`config.mk`:
```
export PLATFORM = asap7
export DESIGN_NAME = bram_port_ctrl
export DESIGN_NICKNAME = d
export VERILOG_FILES = /design/src/rtl/bram_port_ctrl.sv
export SDC_FILE = /design/constraint.sdc
export NUM_CORES = 1
export LEC_CHECK = 0
export ABC_AREA = 1
export ABC_CLOCK_PERIOD_IN_PS = 610
export BUFFER_PORTS_ARGS = -buffer_cell BUFx2_ASAP7_75t_R
export CAP_MARGIN = 20
export CORE_ASPECT_RATIO = 0.8
export CORE_MARGIN = 2
export CORE_UTILIZATION = 45
export CORNER = TC
export DETAILED_ROUTE_END_ITERATION = 12
export HOLD_SLACK_MARGIN = 10.0
export PLACE_DENSITY_LB_ADDON = 0.3
export SYNTH_ARGS = -nofsm -noshare
export SYNTH_HDL_FRONTEND = slang
export SYNTH_SLANG_ARGS = --single-unit
```
`constraint.sdc`:
```
# times in ps, capacitances in fF
create_clock -name clk -period 610 [get_ports clk]
set_input_delay 91.5 -clock clk [delete_from_list [all_inputs] [get_ports clk]]
set_output_delay 91.5 -clock clk [all_outputs]
set_load 1 [all_outputs]
```
`src/rtl/bram_port_ctrl.sv`:
```
// Request/response front end for a dual-port byte-enable block RAM.
// Writes pass straight through. Reads are credit-limited into a 2-entry in-order response buffer.
module bram_port_ctrl #(
    parameter int unsigned ADDR_WIDTH = 10,
    parameter int unsigned DATA_WIDTH = 32,
    parameter int unsigned BE_WIDTH   = DATA_WIDTH / 8
) (
    input  logic                  clk,
    input  logic                  rst_n,
    input  logic                  wr_valid,
    output logic                  wr_ready,
    input  logic [ADDR_WIDTH-1:0] wr_addr,
    input  logic [DATA_WIDTH-1:0] wr_data,
    input  logic [BE_WIDTH-1:0]   wr_be,
    input  logic                  rd_valid,
    output logic                  rd_ready,
    input  logic [ADDR_WIDTH-1:0] rd_addr,
    output logic                  rsp_valid,
    input  logic                  rsp_ready,
    output logic [DATA_WIDTH-1:0] rsp_data,
    output logic [DATA_WIDTH-1:0] ram_di,
    output logic [ADDR_WIDTH-1:0] ram_wr_addr,
    output logic [BE_WIDTH-1:0]   ram_be,
    output logic                  ram_we,
    output logic [ADDR_WIDTH-1:0] ram_rd_addr,
    output logic                  ram_re,
    input  logic [DATA_WIDTH-1:0] ram_do
);

    logic                  inflight;
    logic [1:0]            count;
    logic [1:0]            count_nxt;
    logic                  wr_ptr;
    logic                  rd_ptr;
    logic [DATA_WIDTH-1:0] rsp_buf [2];

    logic                  pop;
    logic                  push;
    logic                  collision;
    logic [2:0]            occupancy;

    always_comb begin
        pop       = rsp_valid & rsp_ready;
        push      = inflight;
        // Slots committed after this edge: buffered + arriving - leaving.
        occupancy = {1'b0, count} + {2'b00, inflight} - {2'b00, pop};
        collision = wr_valid & rd_valid & (rd_addr == wr_addr);

        wr_ready    = rst_n;
        rd_ready    = rst_n & ~collision & (occupancy < 3'd2);

        ram_we      = wr_valid & wr_ready;
        ram_wr_addr = wr_addr;
        ram_di      = wr_data;
        ram_be      = wr_be;

        ram_re      = rd_valid & rd_ready;
        ram_rd_addr = rd_addr;

        rsp_data    = rsp_buf[rd_ptr];

        count_nxt = count;
        if (push && !pop) begin
            count_nxt = count + 2'd1;
        end else if (pop && !push) begin
            count_nxt = count - 2'd1;
        end
    end

    always_ff @(posedge clk or negedge rst_n) begin
        if (!rst_n) begin
            inflight  <= 1'b0;
            count     <= '0;
            wr_ptr    <= 1'b0;
            rd_ptr    <= 1'b0;
            rsp_valid <= 1'b0;
        end else begin
            inflight  <= ram_re;
            count     <= count_nxt;
            rsp_valid <= (count_nxt != 2'd0);
            if (push) begin
                wr_ptr <= ~wr_ptr;
            end
            if (pop) begin
                rd_ptr <= ~rd_ptr;
            end
        end
    end

    // Buffer storage is not reset; occupancy alone decides what is valid.
    always_ff @(posedge clk) begin
        if (push) begin
            rsp_buf[wr_ptr] <= ram_do;
        end
    end

endmodule

```
* Word level (Yosys, flattened, before mapping) *
Memory sizes are Yosys's and may differ from the RTL's.
Index checks and enable logic that the tools add are counted.

word-level totals
  register bits = 6
  bits in latches = 0
  RAM bits = 64
  bits in read-only memories = 0
  memories kept = 1

operators by class
  add/subtract/negate cells = 4
  multiply operators = 0
  div/mod/pow operators = 0
  $lt $le $gt $ge = 1
  equality and inequality tests = 1
  shifts and indexed selects = 0
  muxes and demuxes = 4
  bitwise operators = 10
  reduce and logical (&&, ||, !) cells = 5

memories
  memory   words  bits a word  read ports  clocked after Yosys merged registers in  wr ports  line  source
  rsp_buf  2      32           1           0                                        1         35    logic [DATA_WIDTH-1:0] rsp_buf [2];

operator list
  cell                                                                   number
  10-bit == test                                                         1
  1-bit bitwise AND                                                      7
  2-bit two-way mux                                                      2
  2-bit by 1-bit adder with 3-bit output                                 1
  3-bit by 2-bit < comparator with 1-bit output (second input constant)  1
  1-bit NOT                                                              3
  3-bit by 1-bit subtractor with 3-bit output                            1
  2-bit by 1-bit adder with 2-bit output (second input constant)         1
  1-bit logical AND                                                      2
  1-bit zero test                                                        2
  1-bit two-way mux                                                      2
  2-bit nonzero test                                                     1
  2-bit by 1-bit subtractor with 2-bit output (second input constant)    1

* Logic depth before layout (Yosys ltp) *
Gate-level depths: netlist (run 1).

  depth in word-level cells = 6
  mapped depth = 8

* Worst setup path after synthesis (run 1) *
Ideal clock, no wire load.

  path type = input to output
  start = input port rd_addr[4]
  end = output port ram_re
  arrival time = 192.6 ps
  data required time = 518.5 ps
  slack = 325.9 ps
  cell stages on the path = 8
  buffers on the path = 0
  cells stage by stage = INVx1 -> NOR2x1 -> NOR2x1 -> NAND2x1 -> NOR2x1 -> NAND2x1 -> OAI21x1 -> NOR2x1

on the way
  longest elaborated chain between the ends = 6

ends and longest elaborated chain
  element                          line  source
  start: declaration               17    input logic [ADDR_WIDTH-1:0] rd_addr,
  10-bit == test                   47    collision = wr_valid & rd_valid & (rd_addr == wr_addr);
  1-bit bitwise AND                47
  1-bit NOT                        50    rd_ready = rst_n & ~collision & (occupancy < 3'd2);
  1-bit bitwise AND (2 in series)  50
  1-bit bitwise AND                57    ram_re = rd_valid & rd_ready;
  end: declaration                 26    output logic ram_re,

No other way between the ends.

* Final worst setup path (run 1) *
  start = register rd_ptr
  end = output port rsp_data[0]

on the way
  longest elaborated chain between the ends = 1

ends and longest elaborated chain
  element                   line  source
  start: declaration        34    logic rd_ptr;
  start signal: assignment  85    rd_ptr <= ~rd_ptr;
  memory 2 x 32 bit         n/a
  end: declaration          20    output logic [DATA_WIDTH-1:0] rsp_data,

No other way between the ends.

==> summary.md, run 1 <==
| Metric | Value |
|---|---|
| Outcome | completed |
| Post-route antenna net violation count | 0 |
| Proportion of total power due to net switching | 34.0% |
| Count of cells along the worst register-to-register path | 3 |
| Ratio of cells with drive above 1 in the final layout | 31.4% |
| Worst-path fanout max | 65 |
| Final setup violation count | 0 |
| Wire length of the first global-routing pass | 1650 um |
| Area of the core | 109 um^2 |
| Kind of critical path | flip-flop to primary output |
| Layout net count | 575 |
| Routed via count divided by cell count | 6.23 |
| Routed len/inst | 1.89 um |
| Number of global-route vias before repair | 3312 |
| RSZ-0062 raised after global routing | false |
| Crit path time final | 396 ps |
| Fmax achieved | 2520 MHz |
| Antenna cells | 0 |
| Max Cap Viol | 0 |
| Fraction of post-synthesis cell area in the top cell type by area | 36.6% |
| Clock network fraction of total power | 13.2% |
| Clock network latency to the later pin of the worst-skew pair | 62 ps |
| Placed instance count | 539 |
| Netlist Area Pre-Place | 51.0 um^2 |
| Maximum clock skew at final layout | 3.42 ps |
| Critical path depth in cells | 4 |
| Cell-by-cell trace of the critical path | BUFx3 > NOR2x1 > AO21x1 > BUFx2 |
| Routability Congestion | 0.542 |
| Total Routed Length | 1050 um |
| Final Hold Viols | 0 |
| Relative slew margins | 30.3% |
| Resized Gates After CTS | 0 |
| Leading area contributor after synthesis | DFFHQNx1_ASAP7_75t_R |
| Initial Util | 47.0% |
| Most used cells in the layout excluding fill and tap cells | BUFx2_ASAP7_75t_R (114), AO21x1_ASAP7_75t_R (99), NOR2x1_ASAP7_75t_R (74) |
| Overflow after GRT | 0 |
| Final core area utilization | 52.7% |
| Worst Hold Slack | 22.7 ps |
| Delay of the slowest critical-path stage | 92 ps |
| Estimated wirelength of the detail-placed design | 805 um |
| Slowest library cell on the worst path | BUFx3_ASAP7_75t_R |
| Synthesized netlist cell count | 431 |
| Clock Pin Slew Worst Setup and Hold Paths | 22 ps |
| Number of standard-cell rows in the floorplan | 34 |
| Pint | 0.456 mW |
| Least-Margin Pin Slew | 223 ps |
| Number of violations reported at the end of detailed-routing iteration 0 | 84 |
| Leak | 45.1 nW |
| Pin count of the biggest net entering global routing | 66 |
| H-tree depth reported by CTS | 3 |
| Synthesis Warnings | 1 |
| Ports | 186 |
| Cell chosen for the clock root | BUFx4_ASAP7_75t_R |
| IR drop worst, VDD | 2.24 mV |
| Final setup TNS | 0 ps |
| Synthesized area per cell | 0.118 um^2 |
| Number of buffers inserted for hold repair after clock tree synthesis | 0 |
| Sequential fraction of design power | 41.8% |
| DIE WIDTH | 15.9 um |
| Number of standard cells in the final layout excluding fillers | 555 |
| Yosys reg bits | 70 |
| Die Y-Extent | 13.5 um |
| Count of final max-slew check failures | 0 |
| Number of distinct standard cells referenced by the synthesized netlist | 23 |
| DRT Pass-1 Iters | 2 |
| Portion of the clock cycle consumed by the worst path in the final layout | 65.0% |
| Port Buffers | 113 |
| Max Buffers Root-to-Sink | 2 |
| Arrival time reported for the critical path endpoint | 305 ps |
| Area overhead of the layout relative to synthesis | 12.1% |
| # Post-CTS Setup Buffers | 0 |
| Routed via count | 3458 |
| Most frequent standard cell in the layout excluding fill and tap cells | BUFx2_ASAP7_75t_R |
| Sequential fraction of the synthesis area | 41.0% |
| Top delay family on crit path | buffers and inverters |
| Sort of element at the end of the critical path | primary output |
| Number of DRC violations after detailed routing | 0 |
| Combinational cell fraction of total power | 45.0% |
| Setup crit start kind | flip-flop |
| Top cells by area, synth | DFFHQNx1_ASAP7_75t_R (37%), AO21x1_ASAP7_75t_R (17%), NOR2x1_ASAP7_75t_R (13%) |
| Total clock sinks | 70 |
| Number of buffers created by CTS | 9 |
| Clock tree from TritonCTS | done |
| Power density normalized to cell area | 12100 nW/um^2 |
| Worst path buffer plus inverter count | 2 |
| Die outline area | 215 um^2 |
| Total global-route track usage | 5.97% |
| Path category of the worst min-delay check | primary input to asynchronous set/reset pin |
| Net switching power | 0.235 mW |
| Required time of the critical path | 519 ps |
## sequential cells by signal, summed over array words and instances (netlist names)
register	flops
inflight	1
rsp_buf	64
rd_ptr	1
rsp_valid	1
wr_ptr	1
count	2
## cells by family after synthesis
| kind of cell | Yosys count | synth area share, % |
|---|---|---|
| AOI/OAI and AO/OA | 103 | 17.9 |
| xor gates and xnor gates | 12 | 3.77 |
| other | 1 | 0.0857 |
| DFF | 70 | 41.0 |
| buffers and inverters | 124 | 16.0 |
| and+or+nand+nor | 121 | 21.1 |
## worst register-to-register path: cells and delay by family (launching register included)
| family | cells | stage delay (ps) |
|---|---|---|
| simple gates | 1 | 137 |
| buf+inv | 1 | 74 |
| compound gates | 1 | 48 |
| flops | 1 | 100 |
## power by group through the flow
stage	registers [mW]	logic, mW	clock network, mW
detailed placement	0.295	0.313	0
CTS	0.289	0.315	0.0928
finish	0.289	0.311	0.0916
global route	0.293	0.330	0.0976
global placement	0.294	0.311	0
floorplan	0.291	0.253	0
## Yosys cell counts
| cell | n |
|---|---|
| AND2x2_ASAP7_75t_R | 5 |
| AND3x1_ASAP7_75t_R | 33 |
| AO21x1_ASAP7_75t_R | 99 |
| AOI21x1_ASAP7_75t_R | 1 |
| AOI22x1_ASAP7_75t_R | 1 |
| BUFx2_ASAP7_75t_R | 74 |
| BUFx3_ASAP7_75t_R | 3 |
| BUFx6f_ASAP7_75t_R | 4 |
| DFFASRHQNx1_ASAP7_75t_R | 6 |
| DFFHQNx1_ASAP7_75t_R | 64 |
| INVx1_ASAP7_75t_R | 41 |
| INVx2_ASAP7_75t_R | 1 |
| INVx3_ASAP7_75t_R | 1 |
| NAND2x1_ASAP7_75t_R | 5 |
| NAND2x2_ASAP7_75t_R | 1 |
| NAND3x1_ASAP7_75t_R | 1 |
| NOR2x1_ASAP7_75t_R | 74 |
| NOR2x2_ASAP7_75t_R | 1 |
| OAI21x1_ASAP7_75t_R | 2 |
| OR4x1_ASAP7_75t_R | 1 |
| TIEHIx1_ASAP7_75t_R | 1 |
| XNOR2x2_ASAP7_75t_R | 4 |
| XOR2x2_ASAP7_75t_R | 8 |
## final cells by class
type	instances	area [um^2]
fill	584	51.4
multi-input combinational	236	21.9
sequential	70	20.9
timing repair buffer	116	8.50
tap	68	1.98
inverter	43	1.92
clock buffer	14	1.55
tie	6	0.262
clock inverter	2	0.146
## final timing paths
kind,start,end,slack [ps]
hold reg to reg,rsp_buf[0][12],rsp_buf[0][12],66
min in group clk,ram_do[8],rsp_buf[1][8],51
setup reg to reg,inflight,rsp_buf[0][2],238
max in group asynchronous,rst_n,rd_ptr,570
hold / removal,rst_n,rsp_valid,23
setup / recovery,rd_ptr,rsp_data[0],214
## through the flow
stage | cell area [um^2] | power, mW | setup WS [ps]
2_1_floorplan | 51.2 | 0.543 | 326
6_report | 57.2 | 0.692 | 214
3_5_place_dp | 55.5 | 0.609 | 241
5_1_grt | 57.2 | 0.721 | 198
3_3_place_gp | 55.5 | 0.605 | 250
4_1_cts | 57.2 | 0.697 | 213
## routing by layer
| layer | GRT usage [%] | wire (um) | vias to the layer above |
|---|---|---|---|
| M1 | - | - | 1407 |
| M2 | 12.2 | 372 | 1687 |
| M3 | 10.7 | 456 | 210 |
| M4 | 3.62 | 121 | 136 |
| M5 | 2.75 | 91 | 18 |
| M6 | 0.516 | 7 | 0 |
| M7 | 0 | 0 | - |
(Power assumes the default switching activity.)
==> run 2, diff against run 1 <==
- ABC_CLOCK_PERIOD_IN_PS: 610 -> 350
- CORE_UTILIZATION: 45 -> 44
- clock period: 610 -> 350 ps (I/O delays scaled with it)
==> summary.md, run 2 (same netlist as run 1, synthesis figures left out) <==
| Metric | Value |
|---|---|
| Outcome | completed |
| Routed via count | 3671 |
| Layout net count | 617 |
| Max Cap Viol | 0 |
| Fmax achieved | 3090 MHz |
| Most frequent standard cell in the layout excluding fill and tap cells | BUFx2_ASAP7_75t_R |
| Final core area utilization | 53.7% |
| Arrival time reported for the critical path endpoint | 271 ps |
| Number of violations reported at the end of detailed-routing iteration 0 | 85 |
| Setup crit start kind | flip-flop |
| Total Routed Length | 1080 um |
| Final setup violation count | 0 |
| Final Hold Viols | 0 |
| Die outline area | 219 um^2 |
| Resized Gates After CTS | 0 |
| Power density normalized to cell area | 20200 nW/um^2 |
| Clock network latency to the later pin of the worst-skew pair | 62 ps |
| Routability Congestion | 0.524 |
| Count of final max-slew check failures | 0 |
| Total clock sinks | 70 |
| RSZ-0062 raised after global routing | false |
| Worst-path fanout max | 5 |
| Relative slew margins | 60.3% |
| Worst reg2reg startpoint | inflight |
| Placement-stage worst setup slack | 83.1 ps |
| Sort of element at the end of the critical path | primary output |
| DRT Pass-1 Iters | 2 |
| Top register by number of flip-flops | rsp_buf |
| Routed len/inst | 1.80 um |
| Timing startpoint of the critical path | rsp_valid |
| Initial Util | 45.2% |
| Number of DRC violations after detailed routing | 0 |
| Overflow after GRT | 0 |
| Crit path time final | 323 ps |
| Largest registers in the final layout | rsp_buf x64, count x2 |
| DIE WIDTH | 16.0 um |
| Max reg flops | 64 |
| Port Buffers | 113 |
| Ports | 186 |
| Ratio of cells with drive above 1 in the final layout | 36.9% |
| H-tree depth reported by CTS | 3 |
| Worst Hold Slack | 19.1 ps |
| Portion of the clock cycle consumed by the worst path in the final layout | 92.4% |
| Antenna cells | 0 |
| Number of buffers created by CTS | 9 |
| Die Y-Extent | 13.6 um |
| Post-route antenna net violation count | 0 |
| Clock tree from TritonCTS | done |
| Estimated wirelength of the detail-placed design | 780 um |
| Pin count of the biggest net entering global routing | 49 |
| Area of the core | 113 um^2 |
| IR drop worst, VDD | 4.84 mV |
| Kind of critical path | flip-flop to primary output |
| Placed instance count | 545 |
| Area overhead of the layout relative to synthesis | 18.7% |
| Max Buffers Root-to-Sink | 2 |
| Number of standard-cell rows in the floorplan | 35 |
| Leak | 49.1 nW |
| Total global-route track usage | 5.95% |
| Final setup TNS | 0 ps |
| Number of standard cells in the final layout excluding fillers | 599 |
| Number of global-route vias before repair | 3506 |
| Routed via count divided by cell count | 6.13 |
| Most used cells in the layout excluding fill and tap cells | BUFx2_ASAP7_75t_R (149), AO21x1_ASAP7_75t_R (99), NOR2x1_ASAP7_75t_R (74) |
| Wire length of the first global-routing pass | 1690 um |
| Post-layout worst setup margin | 26.7 ps |
| Maximum clock skew at final layout | 3.05 ps |
| Path category of the worst min-delay check | primary input to asynchronous set/reset pin |
| Clock Pin Slew Worst Setup and Hold Paths | 22 ps |
| Required time of the critical path | 298 ps |
| Cell chosen for the clock root | BUFx4_ASAP7_75t_R |
| Least-Margin Pin Slew | 127 ps |
run 2: cell count changes in the layout (fill, tap and decap cells not counted), sizes merged:
| cell | change |
|---|---|
| BUF | +40 |
| INV | +2 |
run 2: power breakdown:
| part | switching, mW | leakage, nW | internal, mW | total (mW) |
|---|---|---|---|---|
| combinational | 0.260 | 31.2 | 0.290 | 0.550 |
| clock | 0.0872 | 2.14 | 0.0782 | 0.165 |
| sequential | 0.0705 | 15.7 | 0.438 | 0.508 |
| total | 0.418 | 49.1 | 0.806 | 1.22 |
run 2: area by class of cell:
class	instances	area [um^2]
clock buffer	12	1.40
clock inverter	4	0.335
fill	614	52.2
inverter	43	1.92
multi-input combinational	236	21.9
sequential	70	20.9
tap	70	2.04
tie	6	0.262
timing repair buffer	158	11.8
run 2: through the flow:
| stage | instance area (um^2) | power, mW |
|---|---|---|
| after global placement | 55.9 | 1.06 |
| after floorplan | 51.2 | 0.947 |
| after CTS | 59.7 | 1.23 |
| final | 60.6 | 1.22 |
| after global routing | 60.6 | 1.28 |
| after detailed placement | 55.9 | 1.07 |
run 2: what timing repair did:
action | in CTS | in global routing
setup buffers | 0 | 3
endpoints found under the setup margin | 0 | 1
hold buffers | 28 | 7
hold endpoints to repair | 32 | 7
run 2: final timing paths:
check | slack (ps) | end | cells past startpoint
worst max-delay path | 27 | ram_re | 8
worst min-delay path | 19 | rsp_valid | 3
worst max register to register | 88 | rsp_buf[1][26] | 6
worst min register to register | 65 | rsp_buf[0][19] | 2
max in group asynchronous | 313 | count[0] | 3
min in group clk | 27 | rsp_buf[1][15] | 3
run 2: worst max-delay path, cell delays in order (launching register included):
cell	delay (ps)
DFFASRHQNx1_ASAP7_75t_R	65
INVx3_ASAP7_75t_R	13
NAND2x2_ASAP7_75t_R	17
INVx1_ASAP7_75t_R	19
AO21x1_ASAP7_75t_R	27
AOI21x1_ASAP7_75t_R	15
OAI21x1_ASAP7_75t_R	16
NOR2x1_ASAP7_75t_R	14
BUFx2_ASAP7_75t_R	21
run 2: layer usage:
layer / vias up / wire length [um] / share of wire, % / track usage (%)
M6: 0 / 9 / 0.83 / 0.656
M3: 188 / 459 / 42 / 11.1
M2: 1833 / 410 / 38 / 11.9
M1: 1491 / - / - / -
M4: 129 / 92 / 8.5 / 2.89
M7: - / 0 / 0 / 0
M5: 30 / 109 / 10 / 3.09
==> run 3, diff against run 2 <==
- RECOVER_POWER: default -> 100
- REMOVE_ABC_BUFFERS: default -> 1
- SKIP_CTS_REPAIR_TIMING: default -> 1
==> summary.md, run 3 (same netlist as run 1, synthesis figures left out) <==
| Metric | Value |
|---|---|
| Required time of the critical path | 298 ps |
| Global routing usage on M4 | 5.40% |
| Number of standard-cell rows in the floorplan | 35 |
| Area overhead of the layout relative to synthesis | 18.7% |
| Routed len/inst | 2.04 um |
| Relative slew margins | 36.3% |
| Leak | 48.8 nW |
| Total clock sinks | 70 |
| Fillers | 601 |
| Routed via count | 3751 |
| Max Cap Viol | 0 |
| Antenna cells | 0 |
| Number of global-route vias before repair | 3502 |
| Clock network latency to the later pin of the worst-skew pair | 61 ps |
| Routed via count divided by cell count | 6.26 |
| IR drop worst, VDD | 3.96 mV |
| Estimated wirelength of the detail-placed design | 906 um |
| Count of final max-slew check failures | 0 |
| Ratio of cells with drive above 1 in the final layout | 36.9% |
| Area of the core | 113 um^2 |
| Worst-path fanout max | 29 |
| Top register by number of flip-flops | rsp_buf |
| Fmax achieved | 3010 MHz |
| DRT Pass-1 Iters | 4 |
| Initial Util | 45.2% |
| Path category of the worst min-delay check | primary input to asynchronous set/reset pin |
| Outcome | completed |
| Most used cells in the layout excluding fill and tap cells | BUFx2_ASAP7_75t_R (154), AO21x1_ASAP7_75t_R (99), NOR2x1_ASAP7_75t_R (74) |
| H-tree depth reported by CTS | 3 |
| Clock Pin Slew Worst Setup and Hold Paths | 21 ps |
| Layer carrying the most global-route usage | M2 |
| Cell chosen for the clock root | BUFx4_ASAP7_75t_R |
| Pin count of the biggest net entering global routing | 65 |
| Final setup TNS | 0 ps |
| Reg-to-Reg End | rsp_buf[1][24] |
| Arrival time reported for the critical path endpoint | 280 ps |
| M3 demand-to-capacity share in global routing | 10.1% |
| Sort of element at the end of the critical path | primary output |
| Setup crit start kind | flip-flop |
| Number of buffers created by CTS | 9 |
| Kind of critical path | flip-flop to primary output |
| Least-Margin Pin Slew | 204 ps |
| Worst reg-to-reg setup slack | 49 ps |
| Timing startpoint of the critical path | rd_ptr |
| Max reg flops | 64 |
| Clock tree from TritonCTS | done |
| Number of DRC violations after detailed routing | 0 |
| Total global-route track usage | 6.57% |
| M2 track demand over resource in global routing | 12.1% |
| Post-layout worst setup margin | 17.6 ps |
| Number of violations reported at the end of detailed-routing iteration 0 | 68 |
| Total Routed Length | 1220 um |
| Power density normalized to cell area | 20400 nW/um^2 |
| Overflow after GRT | 0 |
| Worst setup path endpoint | rsp_data[0] |
| Wire length of the first global-routing pass | 1820 um |
| Post-route antenna net violation count | 0 |
| RSZ-0062 raised after global routing | false |
| Crit path time final | 332 ps |
| Maximum clock skew at final layout | 3.03 ps |
| Worst reg2reg startpoint | inflight |
| Final Hold Viols | 0 |
| Portion of the clock cycle consumed by the worst path in the final layout | 95.0% |
| Layout net count | 617 |
| Count of cells along the worst register-to-register path | 5 |
| Die Y-Extent | 13.6 um |
| Final setup violation count | 0 |
| Max Buffers Root-to-Sink | 2 |
| Largest registers in the final layout | rsp_buf x64, count x2 |
| Most frequent standard cell in the layout excluding fill and tap cells | BUFx2_ASAP7_75t_R |
| DIE WIDTH | 16.0 um |
| Final core area utilization | 53.7% |
| Ports | 186 |
| Die outline area | 219 um^2 |
| Placement-stage worst setup slack | 81.2 ps |
| Routability Congestion | 0.528 |
| Port Buffers | 113 |
[run 3: changes by cell type in the layout (fill, tap and decap cells not counted)]
cell,delta
BUFx10_ASAP7_75t_R,+1
BUFx3_ASAP7_75t_R,-3
BUFx6f_ASAP7_75t_R,-2
INVx6_ASAP7_75t_R,-1
BUFx2_ASAP7_75t_R,+5
BUFx4f_ASAP7_75t_R,+2
INVx3_ASAP7_75t_R,-2
[run 3: layer usage]
layer,routed length (um),vias to the layer above
M1,-,1491
M2,409,1854
M3,448,228
M4,173,140
M5,145,38
M6,47,0
M7,0,-
[run 3: worst max-delay path, stage by stage (launching register included)]
cell,delay (ps)
DFFASRHQNx1_ASAP7_75t_R,60
BUFx2_ASAP7_75t_R,72
NOR2x1_ASAP7_75t_R,30
AO21x1_ASAP7_75t_R,27
BUFx2_ASAP7_75t_R,20
[run 3: through the flow]
stage               hold slack [ps]  std cells  cell area, um^2  total power, mW
floorplan                      31.3        355             45.0            0.912
global route                   17.7        599             60.5             1.29
detailed placement             53.7        545             55.9             1.07
CTS                           -17.1        561             57.9             1.24
finish                         20.6        599             60.5             1.23
global placement               53.5        545             55.9             1.06
[run 3: cell type report]
class | count | area, um^2 | share of cell area [%]
clock buffers | 15 | 1.84 | 3.03
clock inverters | 1 | 0.0729 | 0.120
inverters | 43 | 1.92 | 3.18
multi-input cells | 236 | 21.9 | 36.1
flip-flops and latches | 70 | 20.9 | 34.6
well taps | 70 | 2.04 | 3.37
tie cells | 6 | 0.262 | 0.434
repair buffers | 158 | 11.6 | 19.1
[run 3: how the worst min path moves through the flow]
stage               startpoint   endpoint  cells past startpoint
floorplan                rst_n   count[0]                      0
global placement         rst_n  rsp_valid                      1
detailed placement       rst_n  rsp_valid                      1
CTS                      rst_n  rsp_valid                      1
global route             rst_n   inflight                      3
finish                   rst_n   inflight                      3
[run 3: power by group]
group	internal, mW	leakage, nW	switching [mW]	total, mW
Combinational	0.288	30.6	0.266	0.554
Clock	0.0960	2.41	0.0805	0.177
Sequential	0.438	15.7	0.0660	0.504
Total	0.822	48.8	0.413	1.23
